**config.mk**
```make
export PLATFORM = asap7
export DESIGN_NAME = la_iocut_seq
export DESIGN_NICKNAME = d
export VERILOG_FILES = /design/src/rtl/la_iocut_seq.sv
export SDC_FILE = /design/constraint.sdc
export NUM_CORES = 1
export LEC_CHECK = 0
export BUFFER_PORTS_ARGS = -buffer_cell BUFx2_ASAP7_75t_R
export CAP_MARGIN = 20
export CORE_ASPECT_RATIO = 0.75
export CORE_UTILIZATION = 30
export CORNER = WC
export CTS_CLUSTER_DIAMETER = 30
export DETAILED_ROUTE_END_ITERATION = 7
export GPL_ROUTABILITY_DRIVEN = 0
export GPL_TIMING_DRIVEN = 0
export REMOVE_ABC_BUFFERS = 1
export SLEW_MARGIN = 15
export SYNTH_ARGS = -nofsm -noshare
export SYNTH_HDL_FRONTEND = slang
export SYNTH_SLANG_ARGS = --single-unit
```
**constraint.sdc**
```tcl
# times in ps, capacitances in fF
create_clock -name clk -period 650 [get_ports clk]
set_input_delay 130 -clock clk [delete_from_list [all_inputs] [get_ports clk]]
set_output_delay 130 -clock clk [all_outputs]
set_load 10 [all_outputs]
```
**src/rtl/la_iocut_seq.sv**
```systemverilog
// la_iocut_seq -- sequenced, break-before-make controller for the IO-ring cut.
//
// It drives the bridge switches that join the left and right ring segments
// (ioring0[i] <-> ioring1[i]) and the vddio0/vddio1 supply bridge. Each
// reconfiguration runs in this order:
//   1. open every channel that must open (break),
//   2. wait a programmable dead time,
//   3. close the channels the new target wants closed (make).
// Channels that are closed in both the old and the new state are never opened.
//
// Optional feature, enabled by defining LA_IOCUT_SWACK_EN:
//   - adds input sw_ack (switch status feedback, 1 = closed);
//   - BREAK waits until every opened channel reports open;
//   - a VERIFY state waits until sw_ack matches sw_en;
//   - both waits time out after 2^DEADW-1 cycles. A timeout sets the sticky
//     err flag and cuts every bridge, then the sequence ends normally.
//   Without the macro, err is tied to 0.
//
// Parameters:
//   PROP, SIDE   cell type and ring side of the physical cut (no behavioural effect)
//   RINGW        number of ioring channels bridged
//   DEADW        width of the dead-time counter
//
// Ports:
//   clk, reset            clock; synchronous active-high reset
//   req_valid/req_ready   request handshake (ready only in IDLE, never during reset)
//   req_mask, req_pwr     target channel bridges / target vddio bridge
//   dead_cycles           dead time in cycles, sampled at accept
//   sw_ack                switch feedback (LA_IOCUT_SWACK_EN only)
//   sw_en, pwr_en         bridge switch enables
//   busy                  high in BREAK/DEAD/MAKE (and VERIFY)
//   done                  one-cycle completion pulse
//   err                   sticky switch-feedback error
module la_iocut_seq #(
    parameter string PROP  = "DEFAULT",
    parameter string SIDE  = "NO",
    parameter int    RINGW = 8,
    parameter int    DEADW = 8
) (
    input  logic             clk,
    input  logic             reset,
    input  logic             req_valid,
    output logic             req_ready,
    input  logic [RINGW-1:0] req_mask,
    input  logic             req_pwr,
    input  logic [DEADW-1:0] dead_cycles,
`ifdef LA_IOCUT_SWACK_EN
    input  logic [RINGW-1:0] sw_ack,
`endif
    output logic [RINGW-1:0] sw_en,
    output logic             pwr_en,
    output logic             busy,
    output logic             done,
    output logic             err
);

    // PROP and SIDE only describe the physical cut cell. They have no
    // behavioural effect here, so this block is intentionally empty.
    if (PROP == "" || SIDE == "") begin : g_unnamed_cut
    end

    typedef enum logic [2:0] {
        st_idle,
        st_break,
        st_dead,
        st_make,
`ifdef LA_IOCUT_SWACK_EN
        st_verify,
`endif
        st_done
    } state_t;

    state_t           state, state_n;
    logic [RINGW-1:0] sw_n, tgt, tgt_n;
    logic             pwr_n, tpwr, tpwr_n;
    // cnt holds the dead time from accept onward. DEAD is only entered with
    // cnt >= 1 and leaves at cnt == 1, so the counter never underflows.
    logic [DEADW-1:0] cnt, cnt_n;

`ifdef LA_IOCUT_SWACK_EN
    // The last count value before a timeout. Counting 0..tmo_last spans
    // 2^DEADW-1 waiting cycles.
    localparam logic [DEADW-1:0] tmo_last = {{(DEADW-1){1'b1}}, 1'b0};

    logic [DEADW-1:0] tcnt, tcnt_n;
    logic             err_q, err_n;
    logic             brk_pending;

    // A channel being opened still reports closed.
    assign brk_pending = |(sw_ack & ~tgt);
    assign err         = err_q;
`else
    assign err = 1'b0;
`endif

    assign req_ready = (state == st_idle) && !reset;
    assign done      = (state == st_done);
    assign busy      = (state != st_idle) && (state != st_done);

    always_comb begin
        state_n = state;
        sw_n    = sw_en;
        pwr_n   = pwr_en;
        tgt_n   = tgt;
        tpwr_n  = tpwr;
        cnt_n   = cnt;
`ifdef LA_IOCUT_SWACK_EN
        tcnt_n  = tcnt;
        err_n   = err_q;
`endif
        case (state)
            st_idle: begin
                if (req_valid) begin
                    tgt_n  = req_mask;
                    tpwr_n = req_pwr;
                    cnt_n  = dead_cycles;
`ifdef LA_IOCUT_SWACK_EN
                    tcnt_n = '0;
`endif
                    // A request for the current state skips the sequence
                    // but still reports completion.
                    if (req_mask == sw_en && req_pwr == pwr_en)
                        state_n = st_done;
                    else
                        state_n = st_break;
                end
            end
            st_break: begin
                // Only clear bits; nothing closes here.
                sw_n  = sw_en & tgt;
                pwr_n = pwr_en & tpwr;
`ifdef LA_IOCUT_SWACK_EN
                if (brk_pending) begin
                    if (tcnt == tmo_last) begin
                        err_n   = 1'b1;
                        sw_n    = '0;
                        pwr_n   = 1'b0;
                        state_n = st_done;
                    end else begin
                        tcnt_n  = tcnt + 1'b1;
                    end
                end else begin
                    state_n = (cnt == '0) ? st_make : st_dead;
                end
`else
                state_n = (cnt == '0) ? st_make : st_dead;
`endif
            end
            st_dead: begin
                cnt_n = cnt - 1'b1;
                if (cnt == {{(DEADW-1){1'b0}}, 1'b1})
                    state_n = st_make;
            end
            st_make: begin
                sw_n  = tgt;
                pwr_n = tpwr;
`ifdef LA_IOCUT_SWACK_EN
                tcnt_n  = '0;
                state_n = st_verify;
`else
                state_n = st_done;
`endif
            end
`ifdef LA_IOCUT_SWACK_EN
            st_verify: begin
                if (sw_ack == sw_en) begin
                    state_n = st_done;
                end else if (tcnt == tmo_last) begin
                    err_n   = 1'b1;
                    sw_n    = '0;
                    pwr_n   = 1'b0;
                    state_n = st_done;
                end else begin
                    tcnt_n  = tcnt + 1'b1;
                end
            end
`endif
            st_done: state_n = st_idle;
            default: state_n = st_idle;
        endcase
    end

    always_ff @(posedge clk) begin
        if (reset) begin
            state  <= st_idle;
            sw_en  <= '0;
            pwr_en <= 1'b0;
            tgt    <= '0;
            tpwr   <= 1'b0;
            cnt    <= '0;
`ifdef LA_IOCUT_SWACK_EN
            tcnt   <= '0;
            err_q  <= 1'b0;
`endif
        end else begin
            state  <= state_n;
            sw_en  <= sw_n;
            pwr_en <= pwr_n;
            tgt    <= tgt_n;
            tpwr   <= tpwr_n;
            cnt    <= cnt_n;
`ifdef LA_IOCUT_SWACK_EN
            tcnt   <= tcnt_n;
            err_q  <= err_n;
`endif
        end
    end

endmodule
```
**asap7_excerpts/config.mk**
```make
# Excerpt of asap7/config.mk
# A value set with ?= is a default, which the design's own settings replace.
export DONT_USE_CELLS          = *x1p*_ASAP7* *xp*_ASAP7*
export DONT_USE_CELLS          += SDF* ICG*
export IO_PLACER_H             ?= M4
export IO_PLACER_V             ?= M5
export PLACE_DENSITY ?= 0.60
export MIN_ROUTING_LAYER       ?= M2
export MIN_CLK_ROUTING_LAYER   ?= M4
export MAX_ROUTING_LAYER       ?= M7
```
**asap7_excerpts/tech.lef**
```lef
# Excerpt of asap7/lef/asap7_tech_1x_201209.lef
LAYER M2
  TYPE ROUTING ;
  DIRECTION HORIZONTAL ;
  WIDTH 0.018 ;
  PITCH 0.045 0.036 ;
END M2
LAYER M3
  TYPE ROUTING ;
  DIRECTION VERTICAL ;
  PITCH 0.036 ;
  WIDTH 0.018 ;
END M3
LAYER M4
  TYPE ROUTING ;
  DIRECTION HORIZONTAL ;
  PITCH 0.048 ;
  WIDTH 0.024 ;
END M4
LAYER M5
  TYPE ROUTING ;
  DIRECTION VERTICAL ;
  PITCH 0.048 ;
  WIDTH 0.024 ;
END M5
LAYER M6
  TYPE ROUTING ;
  DIRECTION HORIZONTAL ;
  PITCH 0.064 ;
  WIDTH 0.032 ;
END M6
LAYER M7
  TYPE ROUTING ;
  DIRECTION VERTICAL ;
  PITCH 0.064 ;
  WIDTH 0.032 ;
  TYPE ROUTING ;
  DIRECTION VERTICAL ;
END M7
# Excerpt of asap7/lef/asap7sc7p5t_28_R_1x_220121a.lef
SITE asap7sc7p5t
  CLASS CORE ;
  SIZE 0.054 BY 0.270 ;
END asap7sc7p5t
```
**asap7_excerpts/setRC.tcl**
```tcl
# Excerpt of asap7/setRC.tcl
# Resistance in kohm and capacitance in fF, per um of wire. Final timing uses extracted values instead.
set_layer_rc -layer M2 -resistance 4.62311E-02 -capacitance 1.84542E-01
set_layer_rc -layer M3 -resistance 3.63251E-02 -capacitance 1.53955E-01
set_layer_rc -layer M4 -resistance 2.03083E-02 -capacitance 1.89434E-01
set_layer_rc -layer M5 -resistance 1.93005E-02 -capacitance 1.71593E-01
set_layer_rc -layer M6 -resistance 1.18619E-02 -capacitance 1.76146E-01
set_layer_rc -layer M7 -resistance 1.25311E-02 -capacitance 1.47030E-01
set_wire_rc -signal -resistance 3.23151E-02 -capacitance 1.73323E-01
set_wire_rc -clock -resistance 5.13971E-02 -capacitance 1.44549E-01
```
**asap7_excerpts/cells.lib**
```liberty
/* Parts of the Liberty data used for synthesis and timing (excerpt, values as in the source). It
   holds, for a selection of cell families, the type with the most instances after synthesis of run
   1. Some cells of the worst setup path after synthesis of run 1 are included. Some of that path's
   arcs have their delay table, with only the index points near the path's slews and loads. All
   files have the units and conditions of the first. Everything else is left out. */
/* asap7/lib/NLDM/asap7sc7p5t_INVBUF_RVT_SS_nldm_220122.lib.gz */
library (asap7sc7p5t_INVBUF_RVT_SS_nldm_211120) {
  delay_model : table_lookup;
  capacitive_load_unit (1,ff);
  leakage_power_unit : "1pW";
  time_unit : "1ps";
  voltage_unit : "1V";
  nom_temperature : 100;
  nom_voltage : 0.63;
  operating_conditions (PVT_0P63V_100C) {
    process : 1;
    temperature : 100;
    voltage : 0.63;
  }
  lu_table_template (delay_template_7x7_x1) {
    variable_1 : input_net_transition;
    variable_2 : total_output_net_capacitance;
  }
  cell (BUFx2_ASAP7_75t_R) {
    area : 0.0729;
    pin (Y) {
      direction : output;
      function : "A";
      max_capacitance : 92.16;
      timing () {
        related_pin : "A";
        timing_sense : positive_unate;
        timing_type : combinational;
        cell_rise (delay_template_7x7_x1) {
          index_1 ("40, 80, 160");
          index_2 ("1.44, 2.88, 5.76");
          values ( \
            "36.702, 41.9959, 51.6744", \
            "46.8935, 52.3365, 62.1418", \
            "60.9308, 66.7068, 76.5867" \
          );
        }
      }
    }
    pin (A) {
      direction : input;
      capacitance : 0.5065;
    }
  }
  cell (BUFx3_ASAP7_75t_R) {
    area : 0.08748;
    leakage_power () {
      value : 2828.85;
    }
    pin (Y) {
      direction : output;
      function : "A";
      max_capacitance : 92.16;
    }
    pin (A) {
      direction : input;
      capacitance : 0.587707;
    }
  }
  cell (INVx1_ASAP7_75t_R) {
    area : 0.04374;
    leakage_power () {
      value : 707.158;
    }
    pin (Y) {
      direction : output;
      function : "!A";
      max_capacitance : 46.08;
      timing () {
        related_pin : "A";
        timing_sense : negative_unate;
        timing_type : combinational;
        cell_rise (delay_template_7x7_x1) {
          index_1 ("5, 10, 20");
          index_2 ("2.88, 5.76, 11.52");
          values ( \
            "23.8787, 42.3144, 79.1168", \
            "25.6911, 44.1006, 80.8881", \
            "29.3156, 47.7034, 84.4857" \
          );
        }
      }
    }
    pin (A) {
      direction : input;
      capacitance : 0.578766;
    }
  }
}
/* asap7/lib/NLDM/asap7sc7p5t_OA_RVT_SS_nldm_211120.lib.gz */
library (asap7sc7p5t_OA_RVT_SS_nldm_211120) {
  cell (OA211x2_ASAP7_75t_R) {
    area : 0.11664;
    leakage_power () {
      value : 2244.72;
    }
    pin (Y) {
      direction : output;
      function : "(A1 * B * C) + (A2 * B * C)";
      max_capacitance : 92.16;
    }
    pin (A1) {
      direction : input;
      capacitance : 0.452518;
    }
    pin (A2) {
      direction : input;
      capacitance : 0.481403;
    }
    pin (B) {
      direction : input;
      capacitance : 0.364942;
    }
    pin (C) {
      direction : input;
      capacitance : 0.375156;
    }
  }
}
/* asap7/lib/NLDM/asap7sc7p5t_SEQ_RVT_SS_nldm_220123.lib */
library (asap7sc7p5t_SEQ_RVT_SS_nldm_220123) {
  cell (DFFHQNx1_ASAP7_75t_R) {
    area : 0.2916;
    leakage_power () {
      value : 3148.24;
    }
    pin (QN) {
      direction : output;
      function : "IQN";
      max_capacitance : 46.08;
    }
    pin (CLK) {
      direction : input;
      capacitance : 0.446638;
    }
    pin (D) {
      direction : input;
      capacitance : 0.524726;
    }
    ff (IQN,IQNN) {
      clocked_on : "CLK";
      next_state : "!D";
    }
  }
}
/* asap7/lib/NLDM/asap7sc7p5t_SIMPLE_RVT_SS_nldm_211120.lib.gz */
library (asap7sc7p5t_SIMPLE_RVT_SS_nldm_211120) {
  lu_table_template (delay_template_7x7_x1) {
    variable_1 : input_net_transition;
    variable_2 : total_output_net_capacitance;
  }
  cell (AND3x1_ASAP7_75t_R) {
    area : 0.08748;
    pin (Y) {
      direction : output;
      function : "(A * B * C)";
      max_capacitance : 46.08;
      timing () {
        related_pin : "B";
        timing_sense : positive_unate;
        timing_type : combinational;
        cell_rise (delay_template_7x7_x1) {
          index_1 ("20, 40, 80");
          index_2 ("2.88, 5.76, 11.52");
          values ( \
            "53.491, 72.458, 109.476", \
            "58.1606, 77.1528, 114.174", \
            "66.2877, 85.4191, 122.484" \
          );
        }
      }
    }
    pin (A) {
      direction : input;
      capacitance : 0.548668;
    }
    pin (B) {
      direction : input;
      capacitance : 0.511133;
    }
    pin (C) {
      direction : input;
      capacitance : 0.510343;
    }
  }
  cell (NAND2x1_ASAP7_75t_R) {
    area : 0.08748;
    leakage_power () {
      value : 1019.9;
    }
    pin (Y) {
      direction : output;
      function : "(!A) + (!B)";
      max_capacitance : 46.08;
    }
    pin (A) {
      direction : input;
      capacitance : 0.924899;
    }
    pin (B) {
      direction : input;
      capacitance : 0.924444;
    }
  }
}
```
Use of the excerpt's cells after synthesis of run 1
{ "synth_cell_usage": {"columns": ["cell_type", "count", "total_area_um2"], "rows": [
  ["DFFHQNx1", 29, 8.456],
  ["INVx1", 27, 1.181],
  ["OA211x2", 13, 1.516],
  ["BUFx3", 12, 1.050],
  ["NAND2x1", 12, 1.050],
  ["BUFx2", 4, 0.292],
  ["AND3x1", 3, 0.262],
  ["types not in the excerpt (29)", 74, 9.273],
  ["all cells", 174, 23.080]
]} }

Worst setup path after synthesis of run 1, arc by arc
Ideal clock, no wire load.
{ "synth_launch": {"path_type": "input -> output", "input_arrival_ps": 130.0} }
{ "synth_path_arcs": {"columns": ["cell_type", "arc", "edge_in_out", "input_slew_ps", "output_load_fF", "cell_delay_ps"], "rows": [
  ["INVx1", "A to Y", "fall to rise", 0.0, 3.51, 26.1],
  ["BUFx2", "A to Y", "rise to rise", 53.3, 5.44, 54.1],
  ["AND3x1", "B to Y", "rise to rise", 44.7, 10.00, 105.4]
]} }
{ "synth_capture": {"t_arrival_ps": 315.5, "required_ps": 520.0, "slack_ps": 204.5} }

==> impl_metrics.env, run 1 <==
export IMPL_synth_compound_area_share_pct=24.89
export IMPL_ys_seq_area_share_pct=36.64
export IMPL_post_cts_setup_buffers=0
export IMPL_path_buf_inv=3
export IMPL_outcome="finished, final reports clean"
export IMPL_worst_pin_slew_ps=187.4
export IMPL_dr_pass1_iters=3
export IMPL_post_route_period_util_pct=83.73
export IMPL_startpoint_type="input pin"
export IMPL_hold_path_end="cnt[4]"
export IMPL_overflow=0
export IMPL_slowest_stage="INVx1"
export IMPL_clock_path_buffers=2
export IMPL_peakVddDrop_v=0.002019
export IMPL_crit_family="buffers and inverters"
export IMPL_power_mw=0.1749
export IMPL_worstPathArrival_ps=414
export IMPL_final_nets=215
export IMPL_synth_cell_types=36
export IMPL_boundaryPins=33
export IMPL_use_m3_pct=7.794
export IMPL_final_cells=250
export IMPL_die_h_um=9.596
export IMPL_synth_seq_cells=29
export IMPL_grt_pass1_wl_um=694
export IMPL_hold_buffers=0
export IMPL_ff2ff_setup_slack_ps=222
export IMPL_grt_use_m4_pct=2.077
export IMPL_grtUsageTotal_pct=4.732
export IMPL_cts_tree="built"
export IMPL_synth_async_reset_ratio_pct=0
export IMPL_vias=1595
export IMPL_antenna_cells=0
export IMPL_avgSynthCellArea_um2=0.1326
export IMPL_cts_num_sinks=29
export IMPL_crit_fanout=18
export IMPL_rr_worst_depth=5
export IMPL_synth_warnings=1
export IMPL_area_growth_synth_to_final_pct=12.70
export IMPL_cp_slowest_stage_delay_ps=104
export IMPL_min_from="dead_cycles[4]"
export IMPL_cts_root_buf="BUFx2"
export IMPL_synth_most_common_cell="DFFHQNx1"
export IMPL_route_detailed_drc=0
export IMPL_drv_slew=0
export IMPL_dp_cells=240
export IMPL_rsz0062_at_grt="false"
export IMPL_hp_class="in2reg"
export IMPL_critPathKind="in2out"
export IMPL_synth_top_area_cell="DFFHQNx1"
export IMPL_cpMostUsedCell="BUFx2"
export IMPL_io_buffers=31
export IMPL_drv_cap=0
export IMPL_reg2reg_from="state[2]"
export IMPL_finalHoldViolCount=0
export IMPL_synth_commonest_cells="DFFHQNx1, INVx1, OA211x2, BUFx3, NAND2x1"
export IMPL_tns_ps=0
export IMPL_fillers=371
export IMPL_clock_skew_ps=6.985
export IMPL_grt_pass1_vias=1514
export IMPL_r2r_end="tgt[1]"
export IMPL_final_layout_size_suffix_gt1_share_pct=37.24
export IMPL_dieWidth_um=12.13
export IMPL_synth_adder_area_share_pct=0
export IMPL_synth_xor_area_share_pct=7.265
export IMPL_syn_area_um2=23.08
export IMPL_synth_comb_area_leader="compound AO/OA/AOI/OAI gates"
export IMPL_synth_area_leaders="DFFHQNx1, OA211x2, INVx1"
export IMPL_crit_chain="BUFx2 > INVx1 > AND3x1 > BUFx2"
export IMPL_clock_latency_ps=74
export IMPL_num_rows=27
export IMPL_routed_wl_um=430
export IMPL_post_cts_resized=0
export IMPL_vias_per_cell=6.380
export IMPL_die_area_um2=116.4
export IMPL_core_um2=73.61
export IMPL_busiest_layer="M2"
export IMPL_p_leak_nw=279.8
export IMPL_cts_inserted_buffers=5
export IMPL_post_route_min_period_ps=544.3
export IMPL_worstPathRequired_ps=520
export IMPL_clk_pin_slew_worst_paths_ps=41
export IMPL_initial_utilization_pct=31.35
export IMPL_htree_levels=2
export IMPL_p_per_area_nw_per_um2=6723
export IMPL_synth_simple_area_share_pct=18.07
export IMPL_grt_max_degree=21
export IMPL_grt_use_m2_pct=11.06
export IMPL_drtIter0Drc=26
export IMPL_syn_inst=174
export IMPL_synth_top_area_share_pct=36.64
export IMPL_ant_nets=0
export IMPL_hold_depth=3
export IMPL_dpl_hpwl_um=309
export IMPL_synthFlopType="DFFHQNx1"
export IMPL_wl_per_cell_um=1.720
export IMPL_endpoint_kind="output port"
export IMPL_max_freq_ghz=1.837
export IMPL_finalSetupViolCount=0
export IMPL_relSlewSlack_pct=41.45
kinds of logic after synthesis:
group / Yosys count
buffers and inverters: 47
AOI/OAI and AO/OA: 45
xor gates and xnor gates: 10
other: 1
DFF: 29
and+or+nand+nor: 42
stage by stage:
step / instance area, µm² / util (%) / setup WS [ps] / hold slack [ps]
after global placement: 25.17 / 34.19 / 103.6 / 100.5
after floorplan: 21.33 / - / 174.2 / 95.49
after detailed placement: 25.17 / 34.19 / 103.3 / 99.97
final: 26.01 / 35.33 / 105.7 / 87.43
after CTS: 25.75 / 34.98 / 103.6 / 85.42
after global routing: 26.01 / 35.33 / 89.68 / 82.27
state kept, by name (all words and copies together), names as in the netlist:
name / count
cnt: 8
sw_en: 8
tgt: 8
state: 3
pwr_en: 1
tpwr: 1
how the worst max path moves through the flow:
stage	start	end	slack, ps	cells past startpoint
after floorplan	state[1]	cnt[0]	174	4
after global placement	reset	req_ready	104	4
after detailed placement	reset	req_ready	103	4
after CTS	reset	req_ready	104	4
after global routing	reset	req_ready	90	4
final	reset	req_ready	106	4
routing by layer:
| layer | vias up | wire length (µm) |
|---|---|---|
| M1 | 635 | - |
| M2 | 851 | 186 |
| M3 | 86 | 177 |
| M4 | 23 | 40 |
| M5 | 0 | 26 |
| M6 | 0 | 0 |
| M7 | - | 0 |
report_power, final:
group / leakage (nW) / switching (mW) / internal, mW
Clock: 7.54 / 0.0137 / 0.00959
Combinational: 194 / 0.0406 / 0.0367
Sequential: 78.2 / 0.0140 / 0.0600
Total: 280 / 0.0683 / 0.106
area by class of cell:
| class | instances | area (µm²) | area share [%] |
|---|---|---|---|
| Sequential cell | 29 | 8.456 | 32.51 |
| Timing Repair Buffer | 33 | 2.522 | 9.697 |
| Tap cell | 54 | 1.575 | 6.054 |
| Clock buffer | 8 | 0.5832 | 2.242 |
| Tie cell | 1 | 0.04374 | 0.1682 |
| Multi-Input combinational cell | 97 | 11.59 | 44.56 |
| Inverter | 28 | 1.239 | 4.765 |
cell usage in the layout (no fill, tap or decap), types with 2 or more instances in the layout:
| master | synthesis | layout |
|---|---|---|
| BUFx2 | 4 | 39 |
| DFFHQNx1 | 29 | 29 |
| INVx1 | 27 | 27 |
| OA211x2 | 13 | 13 |
| NAND2x1 | 12 | 12 |
| OR3x1 | 9 | 9 |
| AO221x1 | 8 | 8 |
| AOI21x1 | 5 | 5 |
| AND4x1 | 5 | 5 |
| OA21x2 | 5 | 5 |
| XNOR2x1 | 5 | 5 |
| AOI211x1 | 4 | 4 |
| AND3x1 | 3 | 3 |
| AO21x1 | 3 | 3 |
| XOR2x2 | 3 | 3 |
| AND5x1 | 3 | 3 |
| NOR2x1 | 2 | 2 |
| AND2x2 | 2 | 2 |
| XNOR2x2 | 2 | 2 |
| AO32x1 | 2 | 2 |
worst reg2reg max path, stage by stage, from the launching register on:
cell and delay, ps:
DFFHQNx1 140, INVx1 63, OR3x1 88, BUFx4f 54
NAND2x1 21, OA211x2 41
Note: power is estimated with default switching activity, not from simulation.
==> inputs of run 2 (changes only) <==
==> constraint.sdc (replaced) <==
# times in ps, capacitances in fF
create_clock -name clk -period 470 [get_ports clk]
set_input_delay 94 -clock clk [delete_from_list [all_inputs] [get_ports clk]]
set_output_delay 94 -clock clk [all_outputs]
set_load 10 [all_outputs]
==> run 2 against run 1 <==
Effect of this change:
- combinational power up 47%
- sequential power up 34%
- worst setup slack worse by 67 ps
- largest power group unchanged
==> impl_metrics.env, run 2 (same netlist as run 1, synthesis figures left out) <==
export IMPL_clock_skew_ps=6.708
export IMPL_final_cells=255
export IMPL_ff2ff_setup_slack_ps=45
export IMPL_layout_common_cells="BUFx2, DFFHQNx1, INVx1"
export IMPL_drv_cap=0
export IMPL_relSlewSlack_pct=56.92
export IMPL_final_util_pct=35.89
export IMPL_dpl_hpwl_um=309
export IMPL_crit_fanout=5
export IMPL_outcome="finished, final reports clean"
export IMPL_cts_inserted_buffers=5
export IMPL_dieWidth_um=12.13
export IMPL_clk_pin_slew_worst_paths_ps=41
export IMPL_path_buf_inv=2
export IMPL_grt_pass1_vias=1514
export IMPL_dp_cells=240
export IMPL_drv_slew=0
export IMPL_worstPathRequired_ps=376
export IMPL_worstPathArrival_ps=337
export IMPL_layout_setup_ws_ps=38.68
export IMPL_wl_per_cell_um=1.702
export IMPL_cts_tree="built"
export IMPL_antenna_cells=0
export IMPL_core_um2=73.61
export IMPL_worst_pin_slew_ps=137.9
export IMPL_cts_root_buf="BUFx2"
export IMPL_max_freq_ghz=2.318
export IMPL_initial_utilization_pct=31.35
export IMPL_route_detailed_drc=0
export IMPL_hp_class="in2reg"
export IMPL_die_area_um2=116.4
export IMPL_final_layout_size_suffix_gt1_share_pct=40.30
export IMPL_post_place_ws_ps=-4.690
export IMPL_vias_per_cell=6.325
export IMPL_final_nets=220
export IMPL_reg_top3="cnt: 8 flops, sw_en: 8 flops, tgt: 8 flops"
export IMPL_area_growth_synth_to_final_pct=14.47
export IMPL_fillers=371
export IMPL_hold_buffers=0
export IMPL_power_mw=0.2458
export IMPL_peakVddDrop_v=0.002783
export IMPL_finalHoldViolCount=0
export IMPL_rsz0062_at_grt="false"
export IMPL_cp_slowest_stage_delay_ps=116
export IMPL_crit_chain="NAND2x2 > INVx1 > AND3x1 > BUFx2"
export IMPL_p_leak_nw=286.8
export IMPL_drtIter0Drc=38
export IMPL_htree_levels=2
export IMPL_critPathKind="reg2out"
export IMPL_slowest_stage="DFFHQNx2"
export IMPL_io_buffers=31
export IMPL_endpoint_kind="output port"
export IMPL_startpoint_type="flop"
export IMPL_cts_num_sinks=29
export IMPL_boundaryPins=33
export IMPL_dr_pass1_iters=4
export IMPL_post_route_min_period_ps=431.3
export IMPL_crit_family="flip-flops"
export IMPL_finalSetupViolCount=0
export IMPL_ant_nets=0
export IMPL_grtUsageTotal_pct=4.738
export IMPL_overflow=0
export IMPL_p_per_area_nw_per_um2=9304
export IMPL_grt_max_degree=21
export IMPL_die_h_um=9.596
export IMPL_vias=1613
export IMPL_final_common_cell="BUFx2"
export IMPL_num_rows=27
export IMPL_clock_path_buffers=2
export IMPL_grt_pass1_wl_um=695
export IMPL_post_route_period_util_pct=91.77
export IMPL_routed_wl_um=434
export IMPL_clock_latency_ps=75
-- run 2: path summary, 6_finish.rpt --
kind | from | to | cells after the start
worst max-delay path | state[0] | req_ready | 4
worst min-delay path | dead_cycles[4] | cnt[4] | 3
worst min register to register | cnt[6] | cnt[6] | 1
worst max register to register | state[2] | tgt[1] | 5
-- run 2: through the flow --
step / cell area (µm²) / setup TNS (ps) / hold slack [ps]
final: 26.42 / 0 / 51.24
after global routing: 26.42 / 0 / 44.24
after CTS: 25.79 / 0 / 49.41
after detailed placement: 25.17 / -4.690 / 99.97
after global placement: 25.17 / -4.430 / 100.5
after floorplan: 21.33 / -5.796 / 85.32
-- run 2: area by class of cell --
cell class                      instances  area, µm²  share of cell area (%)
Timing Repair Buffer                   38      2.887                   10.93
Inverter                               28      1.254                   4.746
Tap cell                               54      1.575                   5.960
Sequential cell                        29      8.486                   32.12
Tie cell                                1    0.04374                  0.1656
Clock buffer                            8     0.5832                   2.208
Multi-Input combinational cell         97      11.59                   43.87
-- run 2: report_power, final --
part | switching (mW) | internal [mW]
Clock | 0.0189 | 0.0133
Combinational | 0.0606 | 0.0532
Sequential | 0.0160 | 0.0834
Total | 0.0956 | 0.150
-- run 2: what timing repair did --
item	in CTS	in global routing
endpoints found under the hold margin	0	0
setup buffers	0	5
gates resized for setup	3	0
pin swaps	0	0
setup endpoints to repair	2	1
-- run 2: tightest hold or removal path, stage by stage --
cell     delay (ps)
BUFx2            25
AOI22x1          15
AOI21x1          15
-- run 2: layer usage --
metal / global-route usage, % / up-vias / wire, µm
M6: 0 / 0 / 0
M5: 2.445 / 0 / 27
M7: 0 / - / 0
M2: 11.09 / 845 / 182
M3: 7.794 / 101 / 180
M4: 2.077 / 24 / 43
M1: - / 643 / -
